File: config.mk
export PLATFORM = asap7
export DESIGN_NAME = clause_array_ldst
export DESIGN_NICKNAME = d
export VERILOG_FILES = /design/src/rtl/sat_engine_pkg.sv /design/src/rtl/slot_onehot.sv /design/src/rtl/clause_array_ldst.sv
export SDC_FILE = /design/constraint.sdc
export NUM_CORES = 1
export LEC_CHECK = 0
export BUFFER_PORTS_ARGS = -buffer_cell BUFx2_ASAP7_75t_R
export CAP_MARGIN = 20
export CORE_MARGIN = 3
export CORE_UTILIZATION = 40
export CORNER = TC
export CTS_CLUSTER_DIAMETER = 30
export DETAILED_ROUTE_END_ITERATION = 16
export SLEW_MARGIN = 20
export SYNTH_ARGS = -nofsm -noshare
export SYNTH_HDL_FRONTEND = slang
export SYNTH_SLANG_ARGS = --single-unit
File: constraint.sdc
# times in ps, capacitances in fF
create_clock -name clk -period 1280 [get_ports clk]
set_input_delay 256 -clock clk [delete_from_list [all_inputs] [get_ports clk]]
set_output_delay 256 -clock clk [all_outputs]
set_load 2 [all_outputs]
File: src/rtl/sat_engine_pkg.sv
// Shared definitions for the clause-array load/store sequencer: state encoding and record width.
package sat_engine_pkg;

    localparam logic [2:0] S_IDLE    = 3'd0;
    localparam logic [2:0] S_LD_REQ  = 3'd1;
    localparam logic [2:0] S_LD_WAIT = 3'd2;
    localparam logic [2:0] S_LD_WR   = 3'd3;
    localparam logic [2:0] S_CLR     = 3'd4;
    localparam logic [2:0] S_ST_RD   = 3'd5;
    localparam logic [2:0] S_ST_WR   = 3'd6;
    localparam logic [2:0] S_DONE    = 3'd7;

    typedef enum logic [2:0] {
        IDLE    = S_IDLE,
        LD_REQ  = S_LD_REQ,
        LD_WAIT = S_LD_WAIT,
        LD_WR   = S_LD_WR,
        CLR     = S_CLR,
        ST_RD   = S_ST_RD,
        ST_WR   = S_ST_WR,
        DONE    = S_DONE
    } ldst_state_t;

    // Bin-memory record layout is {len, lits}.
    function automatic int rec_width(input int num_vars, input int width_c_len);
        return num_vars * 2 + width_c_len;
    endfunction

endpackage

File: src/rtl/slot_onehot.sv
// Slot index to one-hot strobe decoder; all zero when disabled or index out of range.
module slot_onehot #(
    parameter int N  = 8,
    parameter int IW = 4
) (
    input  logic [IW-1:0] idx,
    input  logic          en,
    output logic [N-1:0]  oh
);

    always_comb begin
        oh = '0;
        for (int i = 0; i < N; i++) begin
            oh[i] = en && (idx == IW'(i));
        end
    end

endmodule

File: src/rtl/clause_array_ldst.sv
// Clause-array load/store sequencer between the bin memory and the clause slots.
// Optional build macro CLAUSE_ST_SKIP_REASON_EN: stores skip slots whose length is 0.
//
// state   | meaning
// IDLE    | waiting for a start command
// LD_REQ  | one-cycle bin-memory read request for slot k
// LD_WAIT | waiting for read data
// LD_WR   | write registered record into slot k
// CLR     | zero-fill slot k (k = n .. NUM_CLAUSES-1)
// ST_RD   | read strobe on slot k, capture its record
// ST_WR   | write captured record to memory, hold until ack
// DONE    | one-cycle completion pulse
module clause_array_ldst
    import sat_engine_pkg::*;
#(
    parameter int NUM_VARS    = 8,
    parameter int NUM_CLAUSES = 8,
    parameter int WIDTH_C_LEN = 4,
    parameter int WIDTH_ADDR  = 16
) (
    input  logic                              clk,
    input  logic                              rst,
    input  logic                              start_load_i,
    input  logic                              start_store_i,
    input  logic [WIDTH_ADDR-1:0]             base_addr_i,
    input  logic [WIDTH_C_LEN+3:0]            num_i,
    output logic                              busy_o,
    output logic                              done_o,
    output logic [WIDTH_C_LEN+3:0]            xfer_cnt_o,
    output logic                              mem_rd_req_o,
    output logic [WIDTH_ADDR-1:0]             mem_rd_addr_o,
    input  logic                              mem_rd_valid_i,
    input  logic [NUM_VARS*2+WIDTH_C_LEN-1:0] mem_rd_data_i,
    output logic                              mem_wr_o,
    output logic [WIDTH_ADDR-1:0]             mem_wr_addr_o,
    output logic [NUM_VARS*2+WIDTH_C_LEN-1:0] mem_wr_data_o,
    input  logic                              mem_wr_ack_i,
    output logic [NUM_CLAUSES-1:0]            wr_o,
    output logic [NUM_CLAUSES-1:0]            rd_o,
    output logic [NUM_VARS*2-1:0]             clause_o,
    output logic [WIDTH_C_LEN-1:0]            clause_len_o,
    input  logic [NUM_VARS*2-1:0]             clause_i,
    input  logic [WIDTH_C_LEN*NUM_CLAUSES-1:0] clause_len_i
);

    localparam int REC_W = rec_width(NUM_VARS, WIDTH_C_LEN);
    localparam int LW    = NUM_VARS * 2;
    localparam int NW    = WIDTH_C_LEN + 4;
    localparam int KW    = $clog2(NUM_CLAUSES + 1);

    ldst_state_t           state, state_d;
    logic [KW-1:0]         k, k_d, k_inc, n, n_d;
    logic [WIDTH_ADDR-1:0] base, base_d;
    logic [NW-1:0]         cnt_d;
    logic [WIDTH_C_LEN-1:0] len_sel;
    logic                  skip, wr_new, dec_en;
    logic [NUM_CLAUSES-1:0] dec_oh;

    assign k_inc = k + KW'(1);

    always_comb begin
        len_sel = '0;
        for (int i = 0; i < NUM_CLAUSES; i++) begin
            if (k == KW'(i)) len_sel = clause_len_i[i*WIDTH_C_LEN +: WIDTH_C_LEN];
        end
    end

`ifdef CLAUSE_ST_SKIP_REASON_EN
    assign skip   = (mem_wr_data_o[REC_W-1 -: WIDTH_C_LEN] == '0);
    assign wr_new = (len_sel != '0);
`else
    assign skip   = 1'b0;
    assign wr_new = 1'b1;
`endif

    always_comb begin
        state_d = state;
        k_d     = k;
        n_d     = n;
        base_d  = base;
        cnt_d   = xfer_cnt_o;
        case (state)
            IDLE: begin
                if (start_load_i || start_store_i) begin
                    n_d    = (num_i > NW'(NUM_CLAUSES)) ? KW'(NUM_CLAUSES) : KW'(num_i);
                    base_d = base_addr_i;
                    k_d    = '0;
                    cnt_d  = '0;
                    if (start_load_i) state_d = (n_d == '0) ? CLR : LD_REQ;
                    else              state_d = (n_d == '0) ? DONE : ST_RD;
                end
            end
            LD_REQ:  state_d = LD_WAIT;
            LD_WAIT: if (mem_rd_valid_i) state_d = LD_WR;
            LD_WR: begin
                cnt_d = xfer_cnt_o + NW'(1);
                k_d   = k_inc;
                if (k_inc < n)                        state_d = LD_REQ;
                else if (k_inc < KW'(NUM_CLAUSES))    state_d = CLR;
                else                                  state_d = DONE;
            end
            CLR: begin
                k_d     = k_inc;
                state_d = (k_inc < KW'(NUM_CLAUSES)) ? CLR : DONE;
            end
            ST_RD: state_d = ST_WR;
            ST_WR: begin
                if (mem_wr_ack_i || skip) begin
                    if (!skip) cnt_d = xfer_cnt_o + NW'(1);
                    k_d     = k_inc;
                    state_d = (k_inc < n) ? ST_RD : DONE;
                end
            end
            DONE:    state_d = IDLE;
            default: state_d = IDLE;
        endcase
    end

    // One decoder serves both strobes; they never share a state.
    assign dec_en = (state_d == LD_WR) || (state_d == CLR) || (state_d == ST_RD);

    slot_onehot #(.N(NUM_CLAUSES), .IW(KW)) u_slot_onehot (
        .idx (k_d),
        .en  (dec_en),
        .oh  (dec_oh)
    );

    always_ff @(posedge clk or negedge rst) begin
        if (!rst) begin
            state         <= IDLE;
            k             <= '0;
            n             <= '0;
            base          <= '0;
            xfer_cnt_o    <= '0;
            busy_o        <= 1'b0;
            done_o        <= 1'b0;
            mem_rd_req_o  <= 1'b0;
            mem_rd_addr_o <= '0;
            mem_wr_o      <= 1'b0;
            mem_wr_addr_o <= '0;
            mem_wr_data_o <= '0;
            wr_o          <= '0;
            rd_o          <= '0;
            clause_o      <= '0;
            clause_len_o  <= '0;
        end else begin
            state        <= state_d;
            k            <= k_d;
            n            <= n_d;
            base         <= base_d;
            xfer_cnt_o   <= cnt_d;
            busy_o       <= (state_d != IDLE) && (state_d != DONE);
            done_o       <= (state_d == DONE);
            mem_rd_req_o <= (state_d == LD_REQ);
            if (state_d == LD_REQ) mem_rd_addr_o <= base_d + WIDTH_ADDR'(k_d);
            wr_o <= ((state_d == LD_WR) || (state_d == CLR)) ? dec_oh : '0;
            rd_o <= (state_d == ST_RD) ? dec_oh : '0;
            if (state_d == LD_WR) begin
                clause_o     <= mem_rd_data_i[LW-1:0];
                clause_len_o <= mem_rd_data_i[REC_W-1 -: WIDTH_C_LEN];
            end else begin
                clause_o     <= '0;
                clause_len_o <= '0;
            end
            if (state == ST_RD) begin
                mem_wr_data_o <= {len_sel, clause_i};
                mem_wr_addr_o <= base + WIDTH_ADDR'(k);
            end
            // Held while waiting for ack; a skipped slot never raises it.
            mem_wr_o <= (state_d == ST_WR) && ((state == ST_WR) ? mem_wr_o : wr_new);
        end
    end

endmodule
==> results.json, run 1 <==
{
  "status": "finished, final reports clean",
  "die_area_um2": 477,
  "fin_tns_setup_ps": 0,
  "cts-hold-fix-buffers": 0,
  "crit_type": "primary input to flip-flop",
  "ir_drop_mv": 1.28,
  "final_cell_mix": "BUFx2, INVx1, DFFASRHQNx1, TIEHIx1, AND2x2",
  "crit_buf_inv": 2,
  "ys_warn_count": 1,
  "cp.arrival_ps": 720,
  "path_max_fanout": 25,
  "syn_area_um2": 100,
  "vias": 7336,
  "synth_cell_types": 43,
  "clk_latency_ps": 84,
  "start_util_pct": 41.4,
  "finalSetupViolations": 0,
  "antenna_left": 0,
  "postCtsSetupBuffers": 0,
  "critPathSlowestCell": "NAND2x1",
  "wl_um": 2710,
  "viasPerCell": 6.38,
  "whs_ps": 56.4,
  "hpwl_um": 2170,
  "slew_viol_final": 0,
  "fp.dieW_um": 21.8,
  "yosys_most_used_dff": "DFFASRHQNx1",
  "floorplan.rows": 57,
  "worstMarginPinSlew_ps": 216,
  "path_cells": "BUFx2 > OR2x2 > NAND2x1 > NAND2x1 > OA21x2 > AND2x2 > FAx1 > INVx1 > OA31x2 > OR3x1 > AND3x1 > XOR2x2 > OA21x2",
  "skew_ps": 5.82,
  "finalCriticalPeriod_ps": 660,
  "grt_pass1_vias": 6530,
  "hold_violations": 0,
  "drive_above_1_share_pct": 38.8,
  "synth-async-reset-ratio_pct": 100,
  "crit_family": "simple AND/OR/NAND/NOR gates",
  "cp-start-kind": "primary input",
  "fin_nets": 1126,
  "yosysSeqAreaShare_pct": 48.0,
  "fin_crit_sh_pct": 51.6,
  "drv_cap": 0,
  "required_ps": 1340,
  "avgRoutedWirePerCell_um": 2.36,
  "cts_tree": "done",
  "dp_cells": 1118,
  "gp_congestion": 0.549,
  "cp-startpoint": "start_load_i",
  "cts-root-buf": "BUFx4",
  "clock_sinks": 127,
  "final_cells": 1150,
  "dr.pass1.iters": 4,
  "worstHoldStart": "mem_wr_addr_o[13]",
  "grt_max_degree": 67,
  "postCtsResizedCells": 0,
  "power_leakage_nw": 89.7,
  "relSlewSlack_pct": 32.4,
  "cp-end-kind": "flip-flop",
  "drc_errors": 0,
  "clkSlewWorstSetupHoldPaths_ps": 14,
  "final_common_cell": "BUFx2",
  "max_freq_mhz": 1510,
  "powerDensity_mw_per_mm2": 5230,
  "overflow": 0,
  "syn_area_per_cell_um2": 0.139,
  "n_antenna_cell": 0,
  "regToRegStartpoint": "k[1]",
  "cts_buffers": 17,
  "fp.dieH_um": 21.8,
  "grt.total_usage_pct": 6.70,
  "critPathMaxStageDelay_ps": 100,
  "area_growth_syn_to_layout_pct": 24.8,
  "rsz0062_at_grt": "no",
  "ys_ff_latch": 127,
  "port_buffers": 197,
  "first_iter_violations": 124,
  "syn_inst": 724,
  "cts_buffer_depth": 2,
  "grt_first_pass_wirelength_um": 3950,
  "core_area_um2": 243,
  "hold_path_class": "flip-flop to flip-flop",
  "ios": 198,
  "htree_num_levels": 4
}
[per-layer routing]
metal  wire [µm]  global-route usage, %  vias up
M4           405                   4.58      120
M5           186                   3.15        4
M1             -                      -     2788
M6             0                      0        0
M3          1090                   11.2      461
M2          1030                   14.5     3963
M7             0                      0        -
[synthesized netlist by cell type, types with 8 or more instances]
master / number / area share, %
INVx1: 134 / 5.8
DFFASRHQNx1: 127 / 48
AND2x2: 82 / 7.1
AO21x1: 58 / 5.1
OA21x2: 45 / 4.6
NAND2x1: 36 / 3.1
BUFx2: 34 / 2.5
AND3x1: 26 / 2.3
OR3x1: 23 / 2.0
NOR2x1: 16 / 1.4
AND4x1: 15 / 1.5
OAI21x1: 13 / 1.5
XOR2x2: 12 / 1.9
AND5x1: 9 / 1.0
BUFx3: 9 / 0.78
OR4x1: 9 / 0.92
AO22x1: 8 / 1.0
[registers in the layout, summed over array words and instances (netlist names)]
register,flops
mem_wr_addr_o,16
mem_rd_addr_o,16
done_o,1
state,3
base,16
k,4
clause_len_o,4
mem_wr_data_o,20
mem_wr_o,1
xfer_cnt_o,8
mem_rd_req_o,1
wr_o,8
n,4
clause_o,16
busy_o,1
rd_o,8
[worst paths after layout]
kind	to	slack [ps]	cells after the start
worst max-delay path	mem_rd_addr_o[5]	620	13
worst min-delay path	mem_wr_addr_o[13]	56	1
worst max register to register	mem_wr_addr_o[15]	660	13
worst min register to register	mem_wr_addr_o[13]	56	1
max in group asynchronous	clause_len_o[1]	919	2
min in group asynchronous	mem_rd_addr_o[12]	192	1
[area by class of cell]
class                   count  area [µm²]
fillers                  1362         117
flip-flops and latches    127        48.1
multi-input cells         412        42.1
repair buffers            200        14.7
inverters                 138        6.11
tie cells                 127        5.55
clock buffers              26        4.88
well taps                 114        3.32
clock inverters             6       0.496
[worst register-to-register path, stage by stage (launching register included)]
cell	delay (ps)
DFFASRHQNx1	135
INVx2	55
FAx1	35
FAx1	29
INVx1	21
FAx1	37
INVx1	17
OR3x1	40
OR3x1	46
OR5x1	63
OR3x1	43
OR2x2	28
XOR2x2	32
AO21x1	18
[power by group]
part	internal [mW]	total (mW)	switching [mW]
Combinational	0.157	0.335	0.177
Clock	0.0794	0.128	0.0483
Sequential	0.159	0.193	0.0341
[stage by stage]
stage / setup WS, ps / area (µm²) / power, mW / utilization (%)
floorplan: 607 / 106 / 0.482 / -
global placement: 544 / 120 / 0.532 / 49.4
detailed placement: 541 / 120 / 0.533 / 49.4
CTS: 623 / 125 / 0.662 / 51.6
global route: 608 / 125 / 0.684 / 51.6
finish: 620 / 125 / 0.655 / 51.6
[cell families (layout without fill, tap and decap cells)]
kind of cell | count (synthesis) | in the layout | share of synthesized area (%)
AND/OR/NAND/NOR | 233 | 233 | 21.5
adder cells (fa/ha/maj) | 5 | 5 | 1.02
AO/OA/AOI/OAI | 153 | 153 | 16.1
XOR/XNOR | 21 | 21 | 3.39
flip-flops | 127 | 127 | 48.0
buffers and inverters | 184 | 370 | 10.0
other | 1 | 127 | 0.0436
Note: power is estimated with default switching activity, not from simulation.
==> inputs of run 2 (changes only) <==
- clock period: 1280 -> 680 ps (I/O delays scaled with it)
==> run 2 against run 1 <==
Net effect:
- die area is the same
- combinational power grew 93%
- register-to-register slack got worse by 560 ps
- non-clock buffer count grew 6
- largest power group unchanged
- design area rose by 0.41%
- worst setup slack worse by 520 ps
- critical path type is now flip-flop to flip-flop
- power increased by 88%
- sequential share of layout area decreased by 0.16 points
- clock skew rose by 4.8 ps
- core utilization increased by 0.21 points
- wire length is 0.48% lower
==> results.json, run 2 (synthesis gave the netlist of run 1 again) <==
{
  "power_leakage_nw": 90.6,
  "grt_pass1_vias": 6498,
  "cts-root-buf": "BUFx4",
  "port_buffers": 197,
  "critPathMaxStageDelay_ps": 94,
  "die_area_um2": 477,
  "crit_family": "simple AND/OR/NAND/NOR gates",
  "pwr-share-clk_pct": 19.4,
  "setup_slack_ps": 97.9,
  "multi_input_area_um2": 42.1,
  "slew_viol_final": 0,
  "skew_ps": 10.6,
  "clock_sinks": 127,
  "start_util_pct": 41.4,
  "cts-hold-fix-buffers": 0,
  "drive_above_1_share_pct": 39.2,
  "switchingPower_uw": 489,
  "core_area_um2": 243,
  "overflow": 0,
  "whs_ps": 56.8,
  "drc_errors": 0,
  "clk_latency_ps": 88,
  "clkSlewWorstSetupHoldPaths_ps": 16,
  "preCtsSetupSlack_ps": 68.3,
  "cpMostUsedCell": "INVx1",
  "finalSetupViolations": 0,
  "largest_reg_flops": 20,
  "seqPwrFrac_pct": 28.3,
  "cts_buffer_depth": 2,
  "fin_tns_setup_ps": 0,
  "viasPerCell": 6.28,
  "ir_drop_mv": 2.64,
  "final_cell_mix": "BUFx2, INVx1, DFFASRHQNx1, TIEHIx1, AND2x2",
  "status": "finished, final reports clean",
  "relSlewSlack_pct": 36.7,
  "fin_crit_sh_pct": 85.6,
  "htree_num_levels": 4,
  "cp.arrival_ps": 645,
  "crit_type": "flip-flop to flip-flop",
  "worstMarginPinSlew_ps": 203,
  "area_growth_syn_to_layout_pct": 25.4,
  "gp_congestion": 0.542,
  "wl_um": 2700,
  "ff_latch_area_um2": 48.1,
  "floorplan.rows": 57,
  "fillCellCount": 1384,
  "n_antenna_cell": 0,
  "dr.pass1.iters": 4,
  "fin_nets": 1132,
  "antenna_left": 0,
  "ios": 198,
  "finalCriticalPeriod_ps": 582,
  "cp-end-kind": "flip-flop",
  "grt_first_pass_wirelength_um": 3950,
  "regToRegStartpoint": "state[0]",
  "cp-start-kind": "flip-flop",
  "fp.dieW_um": 21.8,
  "internal_power_uw": 746,
  "cts_tree": "done",
  "powerDensity_mw_per_mm2": 9820,
  "hold_violations": 0,
  "final_common_cell": "BUFx2",
  "hpwl_um": 2130,
  "avgRoutedWirePerCell_um": 2.33,
  "path_cells": "INVx1 > OR3x1 > NAND2x1 > OA21x2 > INVx1 > AND2x2 > FAx1 > INVx1 > OA31x2 > OR3x1 > AND3x1 > XOR2x2 > OA21x2",
  "cp-startpoint": "state[0]",
  "hold_path_class": "flip-flop to flip-flop",
  "drv_cap": 0,
  "fp.dieH_um": 21.8,
  "switching_share_pct": 39.6,
  "grt_max_degree": 80,
  "postCtsResizedCells": 0,
  "cts_buffers": 17,
  "postCtsSetupBuffers": 0,
  "vias": 7256,
  "required_ps": 743,
  "p_comb_share_pct": 52.3,
  "max_freq_mhz": 1720,
  "path_max_fanout": 11,
  "crit_buf_inv": 3,
  "first_iter_violations": 143,
  "rsz0062_at_grt": "no",
  "critPathSlowestCell": "DFFASRHQNx1",
  "grt.total_usage_pct": 6.65,
  "worstHoldStart": "mem_wr_addr_o[13]",
  "top_register": "mem_wr_data_o"
}
==> run 2: path summary, 6_finish.rpt <==
kind / endpoint / depth (start not counted) / slack (ps)
worst max-delay path: mem_rd_addr_o[5] / 13 / 98
worst min-delay path: mem_wr_addr_o[13] / 1 / 57
worst max register to register: mem_rd_addr_o[5] / 13 / 98
worst min register to register: mem_wr_addr_o[13] / 1 / 57
max in group asynchronous: clause_len_o[1] / 2 / 482
min in group asynchronous: mem_rd_addr_o[12] / 1 / 64
==> run 2: power groups by stage <==
stage | Sequential (mW) | Clock, mW | Combinational (mW)
floorplan | 0.339 | 0 | 0.567
global placement | 0.354 | 0 | 0.650
detailed placement | 0.354 | 0 | 0.652
CTS | 0.350 | 0.243 | 0.654
global route | 0.354 | 0.251 | 0.684
finish | 0.350 | 0.240 | 0.646
==> run 2: layer usage <==
layer  track usage, %  vias up  wire, µm
M7                  0        -         0
M6                  0        0         0
M5               3.14        2       182
M4               4.15      115       338
M3               10.7      393      1060
M2               15.2     3947      1120
M1                  -     2799         -
==> run 2: per-stage QoR <==
stage          util, %  total power [mW]  area, µm²  std cells
3_5_place_dp      49.7              1.01        120       1124
5_1_grt           51.8              1.29        126       1156
3_3_place_gp      49.7              1.00        120       1124
6_report          51.8              1.24        126       1156
4_1_cts           51.8              1.25        126       1156
2_1_floorplan        -             0.906        106        850
==> run 2: final cells by class <==
class | count | area share [%]
Clock inverter | 6 | 0.394
Multi-Input combinational cell | 412 | 33.5
Timing Repair Buffer | 206 | 12.1
Sequential cell | 127 | 38.3
Tie cell | 127 | 4.42
Inverter | 138 | 4.86
Clock buffer | 26 | 3.82
Tap cell | 114 | 2.64
==> inputs of run 3 (changes only) <==
- clock period: 680 -> 550 ps (I/O delays scaled with it)
==> run 3 against run 2 <==
Net effect:
- worst setup slack worse by 71 ps
- clock skew is 5.0 ps lower
- critical path depth stayed put
- worst hold slack worse by 21 ps
- wire length is 0.96% higher
- power is 23% higher
- combinational power is 26% higher
==> results.json, run 3 (synthesis gave the netlist of run 1 again) <==
{
  "status": "finished, final reports clean",
  "cts_buffers": 17,
  "cp-startpoint": "state[0]",
  "grt_max_degree": 83,
  "power_leakage_nw": 90.8,
  "fin_crit_sh_pct": 95.1,
  "internal_power_uw": 911,
  "postCtsResizedCells": 0,
  "hpwl_um": 2180,
  "cts-root-buf": "BUFx4",
  "fp.dieH_um": 21.8,
  "gp_congestion": 0.542,
  "floorplan.rows": 57,
  "grt_first_pass_wirelength_um": 4020,
  "r2r_cells": 13,
  "crit_type": "flip-flop to flip-flop",
  "seqPwrFrac_pct": 28.3,
  "area_growth_syn_to_layout_pct": 25.5,
  "cp_num_cells": 13,
  "start_util_pct": 41.4,
  "max_freq_mhz": 1910,
  "crit_family": "simple AND/OR/NAND/NOR gates",
  "n_antenna_cell": 0,
  "clk_latency_ps": 84,
  "overflow": 0,
  "avgRoutedWirePerCell_um": 2.34,
  "grt_pass1_vias": 6807,
  "largest_reg_flops": 20,
  "cp-start-kind": "flip-flop",
  "design_area_um2": 126,
  "slew_viol_final": 0,
  "final_common_cell": "BUFx2",
  "path_max_fanout": 11,
  "wl_m2_um": 1080,
  "relSlewSlack_pct": 32.3,
  "wl_m3_um": 1070,
  "hold_violations": 0,
  "switchingPower_uw": 607,
  "cts-hold-fix-buffers": 0,
  "regToRegStartpoint": "state[0]",
  "cp.arrival_ps": 587,
  "finalCriticalPeriod_ps": 523,
  "cts_buffer_depth": 2,
  "fin_nets": 1138,
  "powerDensity_mw_per_mm2": 12100,
  "drive_above_1_share_pct": 39.4,
  "switching_share_pct": 40.0,
  "grt.total_usage_pct": 6.74,
  "worstMarginPinSlew_ps": 217,
  "drc_errors": 0,
  "antenna_left": 0,
  "core_area_um2": 243,
  "path_cells": "INVx1 > OR3x1 > NAND2x1 > OA21x2 > INVx1 > AND2x2 > FAx1 > INVx1 > OA31x2 > OR3x1 > AND3x1 > XOR2x2 > OA21x2",
  "clock_sinks": 127,
  "placed_cell_area_um2": 121,
  "postCtsSetupBuffers": 0,
  "dr.pass1.iters": 4,
  "p_comb_share_pct": 53.4,
  "ir_drop_mv": 3.50,
  "required_ps": 613,
  "final_cell_mix": "BUFx2, INVx1, DFFASRHQNx1, TIEHIx1, AND2x2",
  "clkSlewWorstSetupHoldPaths_ps": 17,
  "cp-end-kind": "flip-flop",
  "viasPerCell": 6.42,
  "vias": 7457,
  "first_iter_violations": 176,
  "drv_cap": 0,
  "cpMostUsedCell": "INVx1",
  "critPathSlowestCell": "DFFASRHQNx1",
  "ios": 198,
  "routed-wl-m4_um": 383,
  "htree_num_levels": 4,
  "cts_tree": "done",
  "finalSetupViolations": 0,
  "top_register": "mem_wr_data_o",
  "port_buffers": 197,
  "pwr-share-clk_pct": 18.3,
  "wl_um": 2720,
  "fp.dieW_um": 21.8,
  "rsz0062_at_grt": "no",
  "critPathMaxStageDelay_ps": 93,
  "die_area_um2": 477,
  "hold_path_class": "primary input to asynchronous set/reset pin",
  "crit_buf_inv": 3,
  "skew_ps": 5.65,
  "fin_tns_setup_ps": 0
}
-- run 3: cell count changes in the layout (fill, tap and decap cells not counted), sizes merged --
cell and change:
INV +2, BUF +3
-- run 3: final timing paths --
path,end,slack [ps]
max,mem_rd_addr_o[5],27
min reg2reg,mem_wr_addr_o[13],56
max reg2reg,mem_rd_addr_o[5],27
min,mem_rd_addr_o[12],36
min in group clk,clause_o[15],45
max in group asynchronous,wr_o[6],370
-- run 3: through the flow --
stage / worst slack, ps / power [mW] / instances / utilization, % / hold WS (ps)
floorplan: 5.33 / 1.12 / 850 / - / 54.9
global placement: 22.3 / 1.25 / 1130 / 49.9 / 56.3
detailed placement: 19.0 / 1.25 / 1130 / 49.9 / 56.7
CTS: 30.5 / 1.53 / 1161 / 51.9 / 40.8
global route: 8.27 / 1.59 / 1161 / 51.9 / 33.5
finish: 26.7 / 1.52 / 1161 / 51.9 / 36.0
-- run 3: worst register-to-register path, stage by stage, from the launching register on --
cell	delay, ps
DFFASRHQNx1	93
INVx1	39
OR3x1	45
NAND2x1	21
OA21x2	37
INVx1	16
AND2x2	25
FAx1	20
INVx1	20
OA31x2	32
OR3x1	61
AND3x1	41
XOR2x2	36
OA21x2	20
-- run 3: power groups by stage --
stage,logic [mW],registers [mW],clock network [mW]
2_1_floorplan,0.701,0.420,0
3_3_place_gp,0.817,0.435,0
3_5_place_dp,0.819,0.435,0
4_1_cts,0.821,0.431,0.282
5_1_grt,0.860,0.436,0.291
6_report,0.811,0.430,0.278
-- run 3: per-layer routing --
layer	GRT usage, %	vias to the layer above	share of wire, %
M7	0	-	0
M6	0	0	0
M5	3.21	0	7.1
M4	4.49	111	14
M3	10.9	417	39
M2	15.1	4118	40
M1	-	2811	-
-- run 3: area by class of cell --
type	instances	area, µm²
Fill cell	1394	117
Sequential cell	127	48.1
Multi-Input combinational cell	412	42.1
Timing Repair Buffer	212	15.8
Inverter	138	6.11
Tie cell	127	5.55
Clock buffer	23	4.27
Tap cell	114	3.32
Clock inverter	8	0.656
